[src/rtl/px_axi_pkg.sv]
// ---------------------------------------------------------------------------
// px_axi_pkg
// Shared AXI4 constants and write-master state encoding. The read master
// imports the same package, so both masters present identical AxCACHE/AxPROT
// attributes on the shared interconnect port.
//
// Contents:
//   PX_ST_*      write-master state codes (3-bit)
//   AXSIZE_4B    4-byte beat size
//   BURST_INCR   incrementing burst type
//   RESP_OKAY    OKAY response code
//   AXCACHE_DEF  bufferable/modifiable, no allocate
//   AXPROT_DEF   unprivileged, secure, data access
//   WSTRB_FULL   all byte lanes valid
//   px_burst_len() beats for the next burst: min(max_beats, remaining)
// ---------------------------------------------------------------------------
package px_axi_pkg;

    typedef logic [2:0] px_state_t;

    localparam px_state_t PX_ST_IDLE = 3'd0;
    localparam px_state_t PX_ST_AW   = 3'd1;
    localparam px_state_t PX_ST_W    = 3'd2;
    localparam px_state_t PX_ST_B    = 3'd3;
    localparam px_state_t PX_ST_DONE = 3'd4;

    localparam logic [2:0] AXSIZE_4B   = 3'b010;
    localparam logic [1:0] BURST_INCR  = 2'b01;
    localparam logic [1:0] RESP_OKAY   = 2'b00;
    localparam logic [3:0] AXCACHE_DEF = 4'b0011;
    localparam logic [2:0] AXPROT_DEF  = 3'b000;
    localparam logic [3:0] WSTRB_FULL  = 4'hF;

    // Beat count of the next burst. Both operands are widened to 32 bits so
    // the caller's counter width does not matter; the result fits in 9 bits
    // because a burst never exceeds 256 beats.
    function automatic logic [8:0] px_burst_len(input logic [31:0] remaining,
                                                input logic [31:0] max_beats);
        logic [31:0] pick;
        pick = (remaining < max_beats) ? remaining : max_beats;
        return pick[8:0];
    endfunction

endpackage

[src/rtl/px_burst_writer.sv]
// ---------------------------------------------------------------------------
// px_burst_writer
// AXI4 burst write master for the pixel write-back path. Takes 32-bit words
// from a valid/ready stream and writes them to DDR as INCR bursts of up to
// BURST_LEN beats starting at dst_addr, then pulses done.
//
// Ports:
//   m_axi_aclk, m_axi_areset   clock, synchronous active-high reset
//   start, dst_addr, num_words job request (pulse), latched when idle
//   busy, done, md_error       job status; md_error is sticky per job
//   s_tdata/s_tvalid/s_tready  pixel word stream in
//   m_axi_aw*                  write address channel
//   m_axi_w*                   write data channel (wdata passes s_tdata)
//   m_axi_b*                   write response channel
//
// state | meaning
// ------+-------------------------------------------------------------------
// IDLE  | waiting for start
// AW    | first cycle loads burst address/length, then holds awvalid
// W     | streaming len beats, stream and W channel joined combinationally
// B     | waiting for the write response, then advances address/remaining
// DONE  | one-cycle done pulse, drops busy
// ---------------------------------------------------------------------------
module px_burst_writer
    import px_axi_pkg::*;
#(
    parameter int BURST_LEN = 16,
    parameter int CNT_W     = 24
) (
    input  logic             m_axi_aclk,
    input  logic             m_axi_areset,

    input  logic             start,
    input  logic [31:0]      dst_addr,
    input  logic [CNT_W-1:0] num_words,
    output logic             busy,
    output logic             done,
    output logic             md_error,

    input  logic [31:0]      s_tdata,
    input  logic             s_tvalid,
    output logic             s_tready,

    output logic             m_axi_awvalid,
    input  logic             m_axi_awready,
    output logic [31:0]      m_axi_awaddr,
    output logic [7:0]       m_axi_awlen,
    output logic [2:0]       m_axi_awsize,
    output logic [1:0]       m_axi_awburst,
    output logic [2:0]       m_axi_awprot,
    output logic [3:0]       m_axi_awcache,

    output logic             m_axi_wvalid,
    input  logic             m_axi_wready,
    output logic [31:0]      m_axi_wdata,
    output logic [3:0]       m_axi_wstrb,
    output logic             m_axi_wlast,

    input  logic             m_axi_bvalid,
    output logic             m_axi_bready,
    input  logic [1:0]       m_axi_bresp
);

    localparam logic [31:0] MAX_BEATS = 32'(BURST_LEN);

    px_state_t        state;
    logic [31:0]      addr;
    logic [CNT_W-1:0] rem;
    logic [8:0]       len;
    logic [8:0]       beat;
    logic             awvalid_q;
    logic [31:0]      awaddr_q;
    logic [7:0]       awlen_q;
    logic             busy_q;
    logic             done_q;
    logic             md_error_q;

    logic [8:0]       len_next;
    logic             in_w;
    logic             last_beat;
    logic             w_fire;
    logic             last_burst;
    logic [31:0]      addr_step;

    assign len_next   = px_burst_len(32'(rem), MAX_BEATS);
    assign in_w       = (state == PX_ST_W);
    assign last_beat  = in_w && (beat == (len - 9'd1));
    assign w_fire     = in_w && s_tvalid && m_axi_wready;
    assign last_burst = (rem == CNT_W'(len));
    assign addr_step  = {21'd0, len, 2'b00};

    always_ff @(posedge m_axi_aclk) begin
        if (m_axi_areset) begin
            state      <= PX_ST_IDLE;
            addr       <= '0;
            rem        <= '0;
            len        <= '0;
            beat       <= '0;
            awvalid_q  <= 1'b0;
            awaddr_q   <= '0;
            awlen_q    <= '0;
            busy_q     <= 1'b0;
            done_q     <= 1'b0;
            md_error_q <= 1'b0;
        end else begin
            done_q <= 1'b0;
            case (state)
                PX_ST_IDLE: begin
                    if (start) begin
                        addr       <= dst_addr;
                        rem        <= num_words;
                        md_error_q <= 1'b0;
                        busy_q     <= 1'b1;
                        state      <= (num_words == '0) ? PX_ST_DONE : PX_ST_AW;
                    end
                end

                PX_ST_AW: begin
                    // The setup cycle registers the address beat so awaddr and
                    // awlen come straight from flops while awvalid is high.
                    if (!awvalid_q) begin
                        awaddr_q  <= addr;
                        awlen_q   <= 8'(len_next - 9'd1);
                        len       <= len_next;
                        awvalid_q <= 1'b1;
                    end else if (m_axi_awready) begin
                        awvalid_q <= 1'b0;
                        beat      <= '0;
                        state     <= PX_ST_W;
                    end
                end

                PX_ST_W: begin
                    if (w_fire) begin
                        beat <= beat + 9'd1;
                        if (last_beat) begin
                            state <= PX_ST_B;
                        end
                    end
                end

                PX_ST_B: begin
                    if (m_axi_bvalid) begin
                        if (m_axi_bresp != RESP_OKAY) begin
                            md_error_q <= 1'b1;
                        end
                        // len never exceeds rem, so this cannot underflow.
                        rem   <= rem - CNT_W'(len);
                        addr  <= addr + addr_step;
                        state <= last_burst ? PX_ST_DONE : PX_ST_AW;
                    end
                end

                PX_ST_DONE: begin
                    done_q <= 1'b1;
                    busy_q <= 1'b0;
                    state  <= PX_ST_IDLE;
                end

                default: begin
                    state <= PX_ST_IDLE;
                end
            endcase
        end
    end

    assign busy          = busy_q;
    assign done          = done_q;
    assign md_error      = md_error_q;

    assign m_axi_awvalid = awvalid_q;
    assign m_axi_awaddr  = awaddr_q;
    assign m_axi_awlen   = awlen_q;
    assign m_axi_awsize  = AXSIZE_4B;
    assign m_axi_awburst = BURST_INCR;
    assign m_axi_awprot  = AXPROT_DEF;
    assign m_axi_awcache = AXCACHE_DEF;

    // Stream and W channel are joined only in W, so no beat can leave before
    // its address has been accepted and bursts never overlap.
    assign m_axi_wvalid  = in_w & s_tvalid;
    assign s_tready      = in_w & m_axi_wready;
    assign m_axi_wdata   = s_tdata;
    assign m_axi_wstrb   = WSTRB_FULL;
    assign m_axi_wlast   = last_beat;

    assign m_axi_bready  = (state == PX_ST_B);

endmodule

[config.mk]
export PLATFORM = ihp-sg13g2
export DESIGN_NAME = px_burst_writer
export DESIGN_NICKNAME = d
export VERILOG_FILES = /design/src/rtl/px_axi_pkg.sv /design/src/rtl/px_burst_writer.sv
export SDC_FILE = /design/constraint.sdc
export NUM_CORES = 1
export LEC_CHECK = 0
export ABC_AREA = 1
export BUFFER_PORTS_ARGS = -buffer_cell sg13g2_buf_2
export CORE_ASPECT_RATIO = 1.4
export CORE_MARGIN = 22
export CORE_UTILIZATION = 59
export CTS_CLUSTER_DIAMETER = 80
export DETAILED_ROUTE_END_ITERATION = 8
export PLACE_DENSITY = 0.95
export SETUP_SLACK_MARGIN = 0.4
export SYNTH_ARGS = -nofsm -noshare
export SYNTH_HDL_FRONTEND = slang
export SYNTH_SLANG_ARGS = --single-unit
[constraint.sdc]
create_clock -name m_axi_aclk -period 3.77 [get_ports m_axi_aclk]
set_input_delay 0.9425 -clock m_axi_aclk [delete_from_list [all_inputs] [get_ports m_axi_aclk]]
set_output_delay 0.9425 -clock m_axi_aclk [all_outputs]
set_load 0.02 [all_outputs]
==> results.md, run 1 <==
Die:
- The die is about 210 µm tall.
- The initial utilization of the core area, before any placement, comes to 0.606.
- Measured along the x axis, the die boundary spans approximately 170 µm.
- During I/O placement, the number of pins put on the boundary was a little under 200.
- The floorplan die area is between 30,000 and 40,000 µm².
- The design received a total of 0 well taps at floorplan.
- The number of rows in the core area is between 40 and 50.
- The area of the core is between 20,000 and 25,000 µm².

Yosys:
- The post-synthesis cell type with the largest combined area is sg13g2_dfrbpq_1.
- The main flop type after synthesis is sg13g2_dfrbpq_1.
- The synthesized area is 12,200 µm².
- The cell count after synthesis is around 890.
- Counting distinct cell types in the post-synthesis netlist gives 35.
- Ranked by total cell area, the synthesized netlist is headed by sg13g2_dfrbpq_1, sg13g2_a21oi_1, sg13g2_o21ai_1, sg13g2_nand2_1, sg13g2_buf_1.
- The number of synthesis warnings is 1.
- The portion of the post-synthesis area used by sequential elements is 0.456.
- The area fraction of the dominant cell type after synthesis is 0.456.
- Counting flops and latches in the post-synthesis netlist gives between 100 and 150.
- The synthesized area per cell is 13.8 µm².

Route:
- Using the TritonRoute via totals, the vias-per-cell ratio works out to 5.99.
- The average routed wire per standard cell is 24.7 µm.
- In the detailed route, the total length drawn on Metal4 is between 2000 and 2500 µm.
- Wires add up to approximately 28,000 µm.
- The number of optimization iterations in the first detailed-route pass is 5.
- The detailed-routing wirelength on Metal2 is between 10,000 and 15,000 µm.
- The initial detailed-routing violation count is 503.
- Detailed routing placed a total of roughly 11,000 µm of wire on Metal3.
- In this run the remaining antenna-violating nets after routing total 0.
- The final route contains a little under 7,000 vias.
- In the routed design, unresolved DRC markers number 0.

Pwr:
- The switching power of the nets is about 1.5 mW.
- Summed over all cells, the static leakage comes to approximately 410 nW.
- Power spread over the standard cell area amounts to between 300 and 400 nW/µm².
- Of the total power, registers draw 0.433.
- The combinational power share is 0.236.
- The share of total power dissipated in the clock network is 0.332.
- The switching power as a share of total power is 0.283.
- The worst vdd rail ir drop is about 6500 µV.
- The cell-internal power is around 3.8 mW.

Setup path:
- The data arrival at the endpoint of the critical path is ~3 ns.
- At the worst endpoint, the required time is 4.01 ns.
- STA classifies the critical path endpoint as a register.
- The worst setup path is of the reg -> reg kind.
- The worst setup path is launched from a register.
- In this run the worst path has a maximum fanout of 7.

CTS:
- The clock reaches the later pin of the worst-skew pair after 0.37 ns.
- Buffers inserted to repair hold after CTS numbered 0.
- The tree is rooted in a sg13g2_buf_8.
- Post-CTS timing repair inserted 0 buffers for setup.
- The TritonCTS clock tree is built.
- The clock transition at the registers of the reported paths is ~0.02 ns.
- The clock tree synthesis step divided the H-tree into 5 levels.
- The number of buffers added by the clock tree synthesis step is 49.
- Gates resized during post-CTS repair numbered 0.
- CTS saw around 110 sinks.
- The maximum buffer depth of the clock tree is 3.

Finish:
- The synthesis-to-layout area growth is 25.6%.
- The final antenna diode count is 0.
- The fraction of layout instances using a drive strength above 1 is 0.156.
- After filler insertion, the fill cell instance count of the layout stands at approximately 870.
- In the final design database the tool counted around 1,200 nets.
- After the flow finishes, the layout carries non-filler instances totaling 1,149.
- The utilization after layout is 0.761.

STA:
- In the final timing run, aggregate negative setup slack is 0 ns.
- After layout, the worst setup slack is approximately 1.0 ns.
- Based on the critical path, the design can be clocked at up to 0.361 GHz.
- The final number of setup-violating endpoints is 0.
- Across all hold checks on the routed design, the worst slack comes to roughly 0.3 ns.
- For the pin with the worst max-slew slack, the measured transition is approximately 0.44 ns.
- The largest clock skew in the final design is 0.0145 ns.
- The number of max-fanout violations in the final report is 1.
- The worst pin sits at a relative slew slack of 0.825.
- The max-slew violation count was 0.
- Of the available clock period, the critical path in the final layout requires 0.736.
- Setup repair after global routing left no endpoint under its margin.
- The count of final hold-check violations is 0.
- The final critical-path required period is 2.77 ns.

Global routing:
- Across every metal layer, demand over resource in global routing totals 0.108.
- Entering global routing, the biggest net connects 17 pins.
- Summed over all layers, the global routing overflow is 0.
- The via count of the first global-routing pass is around 6,600.
- The first global-routing pass estimated between 40,000 and 50,000 µm of wire.
- The number of antenna violations at the first check in global routing was 0.

Job:
- The max-capacitance violation count is 0.

Placed design:
- In this run the tool buffered the top-level ports with approximately 110 buffer cells.
- The placer congestion estimate is approximately 0.55.
- After legalization and detailed placement, the total HPWL measured between 20,000 and 25,000 µm.
- Counting tap cells, the placed design contains a total of approximately 1,100 instances.
- Timing analysis after detailed placement gives a worst setup slack of approximately 1.1 ns.

Min path:
- The path class of the tightest hold or removal check is reg -> reg.

Status:
- The run finished, with violations left.
- The final reports fail on max-fanout violations.
## power groups by stage
stage / Sequential (mW) / Combinational, mW / Clock (mW)
finish: 2.31 / 1.26 / 1.77
global route: 2.33 / 1.39 / 1.84
CTS: 2.30 / 1.25 / 1.78
detailed placement: 2.31 / 1.22 / 0
global placement: 2.30 / 1.18 / 0
floorplan: 2.34 / 0.799 / 0
## layout make-up
| class | count | area, µm² | share of cell area |
|---|---|---|---|
| clock inverter | 14 | 76.2 | 0.00495 |
| tie | 130 | 943 | 0.0613 |
| timing repair buffer | 172 | 1450 | 0.0944 |
| sequential | 114 | 5580 | 0.363 |
| inverter | 105 | 573 | 0.0373 |
| multi-input combinational | 565 | 5250 | 0.341 |
| clock buffer | 49 | 1500 | 0.0978 |
## flip-flops by register name, summed over array words and instances (netlist names)
signal and cells:
done 1, beat 9, state 3, m_axi_awlen 5, m_axi_awvalid 1, addr 32
md_error 1, len 5, rem 24, busy 1, m_axi_awaddr 32
## critical path, stage by stage (launching register included)
cell and delay [ns]:
sg13g2_dfrbpq_1 0.27, sg13g2_nor2_2 0.08, sg13g2_o21ai_1 0.15, sg13g2_nand2_2 0.09, sg13g2_nand2_2 0.04, sg13g2_nand3_1 0.10, sg13g2_nand2_2 0.08, sg13g2_nand4_1 0.30
sg13g2_nor3_2 0.24, sg13g2_nand3_1 0.26, sg13g2_nor3_2 0.20, sg13g2_nand3_1 0.28, sg13g2_nor3_2 0.22, sg13g2_nand2_2 0.08, sg13g2_o21ai_1 0.10, sg13g2_nand2_1 0.08
sg13g2_a21oi_2 0.07
## per-layer routing
metal | up-vias | part of all wire | track usage
Metal5 | - | 0.000035 | 0
Metal4 | 2 | 0.085 | 0.00595
Metal3 | 403 | 0.39 | 0.144
Metal2 | 3076 | 0.53 | 0.305
Metal1 | 3405 | - | -
## cells by family after synthesis
kind of cell / synth area share
AOI/OAI and AO/OA: 0.216
xor gates and xnor gates: 0.0296
buffers and inverters: 0.114
DFF: 0.456
other: 0.00119
and+or+nand+nor: 0.183
## synthesized netlist by cell type (2+ instances only)
| cell type | n |
|---|---|
| sg13g2_a22oi_1 | 6 |
| sg13g2_nor3_1 | 23 |
| sg13g2_inv_1 | 104 |
| sg13g2_xor2_1 | 3 |
| sg13g2_a21o_1 | 16 |
| sg13g2_nor2_1 | 68 |
| sg13g2_nand4_1 | 6 |
| sg13g2_nor3_2 | 5 |
| sg13g2_nand2b_1 | 10 |
| sg13g2_a21oi_1 | 119 |
| sg13g2_buf_1 | 94 |
| sg13g2_and2_1 | 7 |
| sg13g2_buf_4 | 2 |
| sg13g2_o21ai_1 | 116 |
| sg13g2_nand2_1 | 95 |
| sg13g2_buf_8 | 4 |
| sg13g2_buf_2 | 2 |
| sg13g2_nor2b_1 | 2 |
| sg13g2_nand3_1 | 25 |
| sg13g2_a221oi_1 | 16 |
| sg13g2_nor2_2 | 3 |
| sg13g2_nand3b_1 | 2 |
| sg13g2_xnor2_1 | 22 |
| sg13g2_nand2_2 | 6 |
| sg13g2_nor4_1 | 9 |
| sg13g2_dfrbpq_1 | 114 |
## path summary, 6_finish.rpt
kind	cells after the start	slack, ns	to	from
min	2	0.30	busy$_SDFFE_PP0P_	busy$_SDFFE_PP0P_
min reg2reg	2	0.30	busy$_SDFFE_PP0P_	busy$_SDFFE_PP0P_
max reg2reg	16	1.0	addr[29]$_SDFFE_PP0P_	len[1]$_SDFFE_PP0P_
max	16	1.0	addr[29]$_SDFFE_PP0P_	len[1]$_SDFFE_PP0P_
## through the flow
step,area (µm²),total power [mW]
after detailed placement,13800,3.53
final,15400,5.33
after global placement,13800,3.48
after floorplan,13200,3.14
after global routing,15400,5.56
after CTS,15400,5.33
## cell usage in the layout (no fill, tap or decap), types with 2 or more instances in the layout
| cell | instances |
|---|---|
| sg13g2_a21o_1 | 16 |
| sg13g2_a221oi_1 | 16 |
| sg13g2_o21ai_1 | 116 |
| sg13g2_dfrbpq_1 | 114 |
| sg13g2_a22oi_1 | 6 |
| sg13g2_buf_16 | 16 |
| sg13g2_nand3_1 | 25 |
| sg13g2_nand2_1 | 95 |
| sg13g2_buf_2 | 112 |
| sg13g2_buf_8 | 33 |
| sg13g2_nand2b_1 | 10 |
| sg13g2_nand2_2 | 6 |
| sg13g2_a21oi_1 | 119 |
| sg13g2_tielo | 8 |
| sg13g2_nand3b_1 | 2 |
| sg13g2_nor4_1 | 9 |
| sg13g2_xnor2_1 | 22 |
| sg13g2_tiehi | 122 |
| sg13g2_nor2_1 | 68 |
| sg13g2_nor2b_1 | 2 |
| sg13g2_nor3_2 | 5 |
| sg13g2_and2_1 | 7 |
| sg13g2_inv_1 | 118 |
| sg13g2_nor3_1 | 23 |
| sg13g2_nand4_1 | 6 |
| sg13g2_xor2_1 | 3 |
| sg13g2_nor2_2 | 3 |
| sg13g2_buf_1 | 60 |
No activity file was read; power rests on OpenSTA's default activity.
==> run 2, diff against run 1 <==
- CORE_UTILIZATION: 59 -> 54
- PLACE_DENSITY: 0.95 -> 0.88
- clock period: 3.77 -> 2.7 ns (I/O delays scaled with it)
==> results.md, run 2 (synthesis results as in run 1) <==
CTS:
- CTS built an H-tree with a depth of 5.
- TritonCTS built the clock tree.
- The clock sink count is 114.
- The clock passes through at most 3 buffers.
- The clock transition at the registers of the reported paths is ~0.02 ns.
- In this run, post-CTS hold repair placed 0 buffers.
- The number of clock buffers added by TritonCTS is 49.
- The later pin in the worst-skew pair is clocked with a latency of approximately 0.37 ns.
- Clock tree synthesis selected as its root buffer the cell sg13g2_buf_8.

Die:
- The die span in x is 171 µm.
- The number of rows in the core area is 46.
- The die covers ~38,000 µm².
- The number of top-level design ports is ~190.
- The flow inserted 0 tap cells.
- The area of the core is 22,000 µm².
- Measured along the y axis, the die boundary spans roughly 220 µm.
- The starting density of the core is 0.556.

Setup path:
- The worst setup path is captured at a register.
- The critical path is of the reg -> reg type.
- The count of buffering cells on the critical path with inverters included is 4.
- The largest individual stage delay along the critical path comes from the cell sg13g2_nor4_2.
- The critical path goes through buf_1 > xor2_1 > nor2_2 > a21oi_2 > nor2_1 > a21oi_2 > o21ai_1 > nand2_1 > nand2_2 > nor2_2 > inv_1 > nor2_2 > nand2_2 > buf_4 > nor4_2 > nand4_1 > buf_1 > nand3_1 > o21ai_1 > a21oi_1.
- For this run, the slowest stage of the critical path takes about 0.23 ns.
- Data on the critical path is required at its endpoint by ~2.9 ns.
- The biggest fanout along the worst timing path is 7.
- The cell repeated most along the worst path is sg13g2_nor2_2.
- The critical path launch point type is a register.
- Among cell families on the critical path, the largest total delay comes from simple AND/OR/NAND/NOR gates.
- Data on the critical path arrives at its endpoint at ~2.6 ns.

Route:
- The antenna violation net count after detailed routing is 0.
- In this run, the number of DRC markers left after iteration 0 of detailed routing was between 400 and 500.
- Using the TritonRoute via totals, the vias-per-cell ratio works out to between 5 and 6.
- The routed wire length is around 28,000 µm.
- In the routed design, unresolved DRC markers number 0.
- The number of optimization iterations in the first detailed-route pass is 5.
- The average routed wire per standard cell is about 24 µm.
- Detailed routing inserted a total of approximately 6,800 vias.

Global routing:
- The via count of the first global-routing pass is between 6,000 and 7,000.
- The global route total overflow is 0.
- The first global-routing pass estimated 42,400 µm of wire.
- Entering global routing, the biggest net connects 17 pins.
- In the global route stage, overall resource usage came out at 0.0984.
- The number of antenna violations at the first check in global routing is 0.

STA:
- The final number of setup-violating endpoints is 0.
- Setup repair after global routing could not meet its margin everywhere.
- Of the available clock period, the critical path in the final layout requires 0.889.
- The post-route setup TNS is 0 ns.
- The number of max-fanout violations in the final report is 1.
- Headroom to the max-slew limit came out at 0.875.
- The count of final hold-check violations is 0.
- At the pin with the least slew margin, the transition time is 0.313 ns.
- The max-slew violation count is 0.
- The worst hold margin is a little over 0.3 ns.
- The final critical-path required period is 2.40 ns.
- For this run, the top clock speed supported by timing is approximately 0.42 GHz.
- The largest clock skew in the final design is around 0.0079 ns.

Finish:
- Leaving out fill and tap cells, the most frequent cells in the layout are sg13g2_tiehi, sg13g2_inv_1, sg13g2_o21ai_1, sg13g2_a21oi_1, sg13g2_buf_2.
- The repair_antennas step left the layout with diodes totalling 0.
- The fraction of layout instances using a drive strength above 1 is 0.169.
- From synthesis to final layout, the design area changed by 29.5%.
- At the end of the flow, the number of nets in the layout was 1,285.
- The most common cell after layout, fill and taps aside is sg13g2_tiehi.

Status:
- The checks that failed: max-fanout violations.
- The run finished, with violations left.

Pwr:
- The areal power density over the cells is ~480 nW/µm².
- The leakage power summed over all cells is 487 nW.
- The worst vdd rail ir drop is just under 6000 µV.

Placed design:
- The congestion estimate from routability-driven global placement came to between 0.5 and 0.6.
- Port buffering added between 100 and 150 buffers.
- Summed over all nets, the half-perimeter wirelength after detailed placement is 21,300 µm.

Min path:
- The min-delay analysis places its worst path in the category reg -> reg.

Job:
- The tool flagged a number of max-cap violations equal to 0.
## run 2: tightest hold or removal path, delay by kind of cell (launching register included)
kind            cells  cell delay, ns
compound gates      1            0.05
simple gates        1            0.04
flops               1            0.18
## run 2: worst paths after layout
path                       start                    to  slack (ns)  cells after the start
max          len[1]$_SDFFE_PP0P_  rem[19]$_SDFFE_PP0P_        0.30                     20
min            busy$_SDFFE_PP0P_     busy$_SDFFE_PP0P_        0.30                      2
min reg2reg    busy$_SDFFE_PP0P_     busy$_SDFFE_PP0P_        0.30                      2
max reg2reg  len[1]$_SDFFE_PP0P_  rem[19]$_SDFFE_PP0P_        0.30                     20
## run 2: repair_timing
| action | 4_1_cts | 5_1_grt |
|---|---|---|
| setup endpoints to repair | 12 | 20 |
| pin swaps | 4 | 19 |
| setup buffers | 6 | 34 |
| resized for setup | 6 | 12 |
## run 2: area by class of cell
class                      instances  area [µm²]
sequential                       114        5590
timing repair buffer             223        1860
clock buffer                      49        1500
multi-input combinational        565        5310
fill                            1028        6180
clock inverter                    14        76.2
inverter                         105         575
tie                              130         943
## run 2: stage by stage
stage / util / total power [mW] / worst slack [ns] / instances / area, µm²
2_1_floorplan: - / 4.38 / 0.626 / 1016 / 13200
3_5_place_dp: 0.630 / 4.94 / 0.289 / 1097 / 13900
3_3_place_gp: 0.630 / 4.88 / 0.418 / 1097 / 13900
4_1_cts: 0.705 / 7.44 / 0.410 / 1166 / 15500
5_1_grt: 0.720 / 7.89 / 0.174 / 1200 / 15900
6_report: 0.720 / 7.54 / 0.300 / 1200 / 15900
## run 2: routing by layer
layer   wire length (µm)  global-route usage
Metal4              1900             0.00670
Metal3             11100               0.137
Metal2             15400               0.266
Metal5                 2                   0
## run 2: report_power, final
group | internal [mW] | switching [mW] | total, mW
combinational | 0.683 | 1.18 | 1.86
clock | 1.77 | 0.699 | 2.47
sequential | 2.96 | 0.247 | 3.21
==> run 3, diff against run 2 <==
- ABC_AREA: 1 -> unset
- CORE_UTILIZATION: 54 -> 57
- CTS_BUF_LIST: unset -> sg13g2_buf_8
- PLACE_DENSITY: 0.88 -> 0.9
==> results.md, run 3 <==
Status:
- The run finished, with violations left.
- The final reports fail on max-fanout violations.

Global routing:
- The first global-routing pass estimated around 47,000 µm of wire.
- The via count of the first global-routing pass came to 7,011.
- The global route total overflow is 0.
- The number of antenna violations at the first check in global routing came to 0.
- The combined global-route utilization of all metal layers is 0.103.
- The largest net degree at the start of global routing is 17.

Finish:
- 0 antenna diodes ended up in the layout.
- The area growth from synthesis to layout is 17.9%.
- The count of fill cells added during filler insertion is 1,145.
- In the final layout, the share of cells above drive strength 1 is 0.150.
- The most common cell after layout, fill and taps aside is sg13g2_tiehi.
- After the last flow step, the layout net total stands at roughly 1,300.
- The multi-input combinational cells in the finished layout cover a total of approximately 6500 µm².
- The library cells used most frequently in the layout, excluding fill and tap cells, are sg13g2_tiehi, sg13g2_dfrbpq_1, sg13g2_buf_2.
- Summing all flip-flop and latch instances after layout gives around 5600 µm².

Pwr:
- The cell-internal power is ~4.3 mW.
- Of the total power, the share spent switching nets is 0.249.
- For this design the total switching power over the nets is between 1 and 1.5 mW.
- The areal power density over the cells is about 360 nW/µm².
- The share of total power dissipated in the clock network is 0.343.
- The power share of the sequential group is 0.476.
- The completed layout was analyzed and its total power is between 5 and 6 mW.
- The worst-case IR drop observed on VDD is between 6000 and 7000 µV.
- The combinational power share is 0.180.
- The leakage power summed over all cells is approximately 570 nW.

Min path:
- The worst hold path terminates at busy$_SDFFE_PP0P_.
- The type of the worst min-delay path is reg -> reg.
- In this run the most critical hold path is launched from busy$_SDFFE_PP0P_.
- The hold-critical path depth is 2.

STA:
- The number of max-fanout violations in the final report is 1.
- The highest attainable clock frequency is 0.470 GHz.
- Adding up every negative setup slack in the final design gives 0 ns.
- Setup repair after global routing left no endpoint under its margin.
- The final critical-path required period is ~2.1 ns.
- The max-slew violation count is 0.
- The count of final hold-check violations is 0.
- The worst max-slew margin expressed relative to the limit is 0.751.
- For the final database, setup skew stands at 0.00676 ns.
- Setup violations remaining at the end of the flow were counted as 0.
- The slew at the pin with the worst max-slew slack is 0.625 ns.
- The period utilization is 0.787.

Yosys:
- The netlist uses 40 different library cells.
- For this run, the register share of the synthesized area comes to 0.408.
- The area fraction of the dominant cell type after synthesis is 0.408.
- The synthesized area per cell is roughly 14 µm².
- In this run the cell area of the synthesized design comes to ~14,000 µm².
- The most instantiated library cell after synthesis is sg13g2_dfrbpq_1.
- The number of synthesis warnings is 1.
- After technology mapping, the gate count stands at around 950.
- The most used flip-flop cell after synthesis is sg13g2_dfrbpq_1.
- sg13g2_dfrbpq_1 takes more of the synthesized area than any other cell.
- By count the netlist is led by sg13g2_dfrbpq_1, sg13g2_nand2_1, sg13g2_buf_1, sg13g2_a21oi_1, sg13g2_o21ai_1.
- The synthesized design contains between 100 and 150 register bits.
- In the post-synthesis netlist, the biggest area contributors are sg13g2_dfrbpq_1, sg13g2_nand2_1, sg13g2_a21oi_1, sg13g2_o21ai_1, sg13g2_buf_1.

CTS:
- At the later pin of the worst-skew pair, clock insertion delay measures 0.30 ns.
- After clock tree synthesis, the clock-pin slew on the worst setup and hold paths is around 0.02 ns.
- The number of buffers added by the clock tree synthesis step is about 50.
- The level count of the clock H-tree is 5.
- The clock drives roughly 110 sinks.
- After clock tree synthesis, the flow added hold-fix buffers numbering 0.
- The maximum buffer depth of the clock tree is 3.
- The clock root buffer is sg13g2_buf_8.
- TritonCTS built the clock tree.

Die:
- The area of the core is between 20,000 and 25,000 µm².
- In this run the count of I/O pins placed on the die edge is ~190.
- The starting density of the core is 0.577.
- The flow inserted 0 tap cells.
- Measured along the x axis, the die boundary spans 175 µm.
- The number of rows in the core area is 48.
- The die boundary height is between 200 and 250 µm.
- The floorplan die area is slightly below 40,000 µm².

Route:
- The average routed wire per standard cell is approximately 26 µm.
- For this run, design rule violations remaining after detail routing come to 0.
- The initial detailed-routing violation count is about 460.
- The number of vias per cell is 6.18.
- The routed layout has approximately 7,400 vias.
- For this block, the routed nets add up to 30,900 µm of wire.
- The count of nets left with antenna violations once routing finished came out at 0.
- The first detailed-routing pass took 5 iterations.

Setup path:
- Walking the worst path, the cells encountered are buf_2 > nor4_2 > mux2_1 > a22oi_1 > or3_1 > nor3_1 > buf_2.
- The slowest library cell on the worst path is sg13g2_dfrbpq_1.
- The biggest fanout along the worst timing path is 7.
- The setup check on the worst reg-to-reg path leaves a slack of 0.80 ns.
- The count of buffering cells on the critical path with inverters included is 2.
- Among cell families on the critical path, the largest total delay comes from simple AND/OR/NAND/NOR gates.
- The critical path launch point type is a register.
- The cell repeated most along the worst path is sg13g2_buf_2.
- The worst register-to-register path ends at rem[19]$_SDFFE_PP0P_.
- STA puts the critical path data arrival time at ~1.5 ns.
- The startpoint of the most critical register-to-register path is len[4]$_SDFFE_PP0P_.
- The critical path required time is 2.03 ns.
- STA classifies the critical path endpoint as a primary output.
- The critical path is of the reg -> out type.
- The start point of the critical path is len[0]$_SDFFE_PP0P_.
- On the worst path, the slowest cell contributes a delay of 0.22 ns.
- The number of cells on the worst reg-to-reg path is 8.

Placed design:
- The count of buffers added on input and output ports is 112.
- The half-perimeter wire length after placement is 23,700 µm.
- The placer congestion estimate is between 0.5 and 0.6.

Job:
- The max-capacitance violation count is 0.
==> run 3: through the flow <==
| step | setup WS (ns) | util | instance area (µm²) | std cells | hold slack (ns) |
|---|---|---|---|---|---|
| 5_1_grt | 0.430 | 0.681 | 16100 | 1203 | 0.308 |
| 3_3_place_gp | 0.773 | 0.628 | 14900 | 1140 | 0.280 |
| 4_1_cts | 0.467 | 0.680 | 16100 | 1203 | 0.296 |
| 2_1_floorplan | 0.924 | - | 14600 | 1081 | 0.273 |
| 6_report | 0.574 | 0.681 | 16100 | 1203 | 0.288 |
| 3_5_place_dp | 0.704 | 0.628 | 14900 | 1140 | 0.290 |
==> run 3: cells by family after synthesis <==
group / count (synthesis) / synth area share
other: 2 / 0.00106
AOI/OAI and AO/OA: 228 / 0.168
buffers and inverters: 181 / 0.120
and+or+nand+nor: 393 / 0.262
xor gates and xnor gates: 21 / 0.0223
DFF: 114 / 0.408
muxes: 14 / 0.0186
==> run 3: layer usage <==
layer   wire, µm  track usage  vias up  part of all wire
Metal4      2370      0.00586        4             0.077
Metal2     16400        0.284     3321              0.53
Metal3     12200        0.142      414              0.39
Metal1         -            -     3699                 -
Metal5        13            0        -           0.00042
==> run 3: timing repair <==
item,CTS,global route
setup endpoints to repair,0,1
gates resized for setup,0,2
setup buffers,0,0
==> run 3: worst reg2reg max path, stage by stage (launching register included) <==
cell and delay, ns:
sg13g2_dfrbpq_1 0.23, sg13g2_buf_1 0.15, sg13g2_buf_1 0.18, sg13g2_inv_1 0.06
sg13g2_a221oi_1 0.46, sg13g2_buf_1 0.25, sg13g2_nand4_1 0.13, sg13g2_mux2_1 0.16
sg13g2_a221oi_1 0.13
==> run 3: area by class of cell <==
type                            count  area share
Sequential cell                   114       0.346
Clock inverter                     14     0.00473
Tie cell                          130      0.0585
Inverter                           40      0.0136
Clock buffer                       49      0.0717
Timing Repair Buffer              200       0.105
Multi-Input combinational cell    656       0.400
==> run 3: how the worst max path moves through the flow <==
| stage | to | slack, ns | cells past startpoint |
|---|---|---|---|
| 3_5_place_dp | addr[31]$_SDFFE_PP0P_ | 0.70 | 9 |
| 2_1_floorplan | m_axi_wlast | 0.92 | 6 |
| 4_1_cts | m_axi_wlast | 0.47 | 7 |
| 5_1_grt | m_axi_wlast | 0.43 | 7 |
| 6_report | m_axi_wlast | 0.57 | 7 |
| 3_3_place_gp | addr[12]$_SDFFE_PP0P_ | 0.77 | 9 |
==> run 3: power by group through the flow <==
stage	clock [mW]	combinational (mW)	sequential [mW]
after floorplan	0	0.799	2.73
after global placement	0	0.986	2.74
after detailed placement	0	1.01	2.75
after CTS	1.98	1.02	2.74
after global routing	2.07	1.14	2.76
final	1.97	1.04	2.74
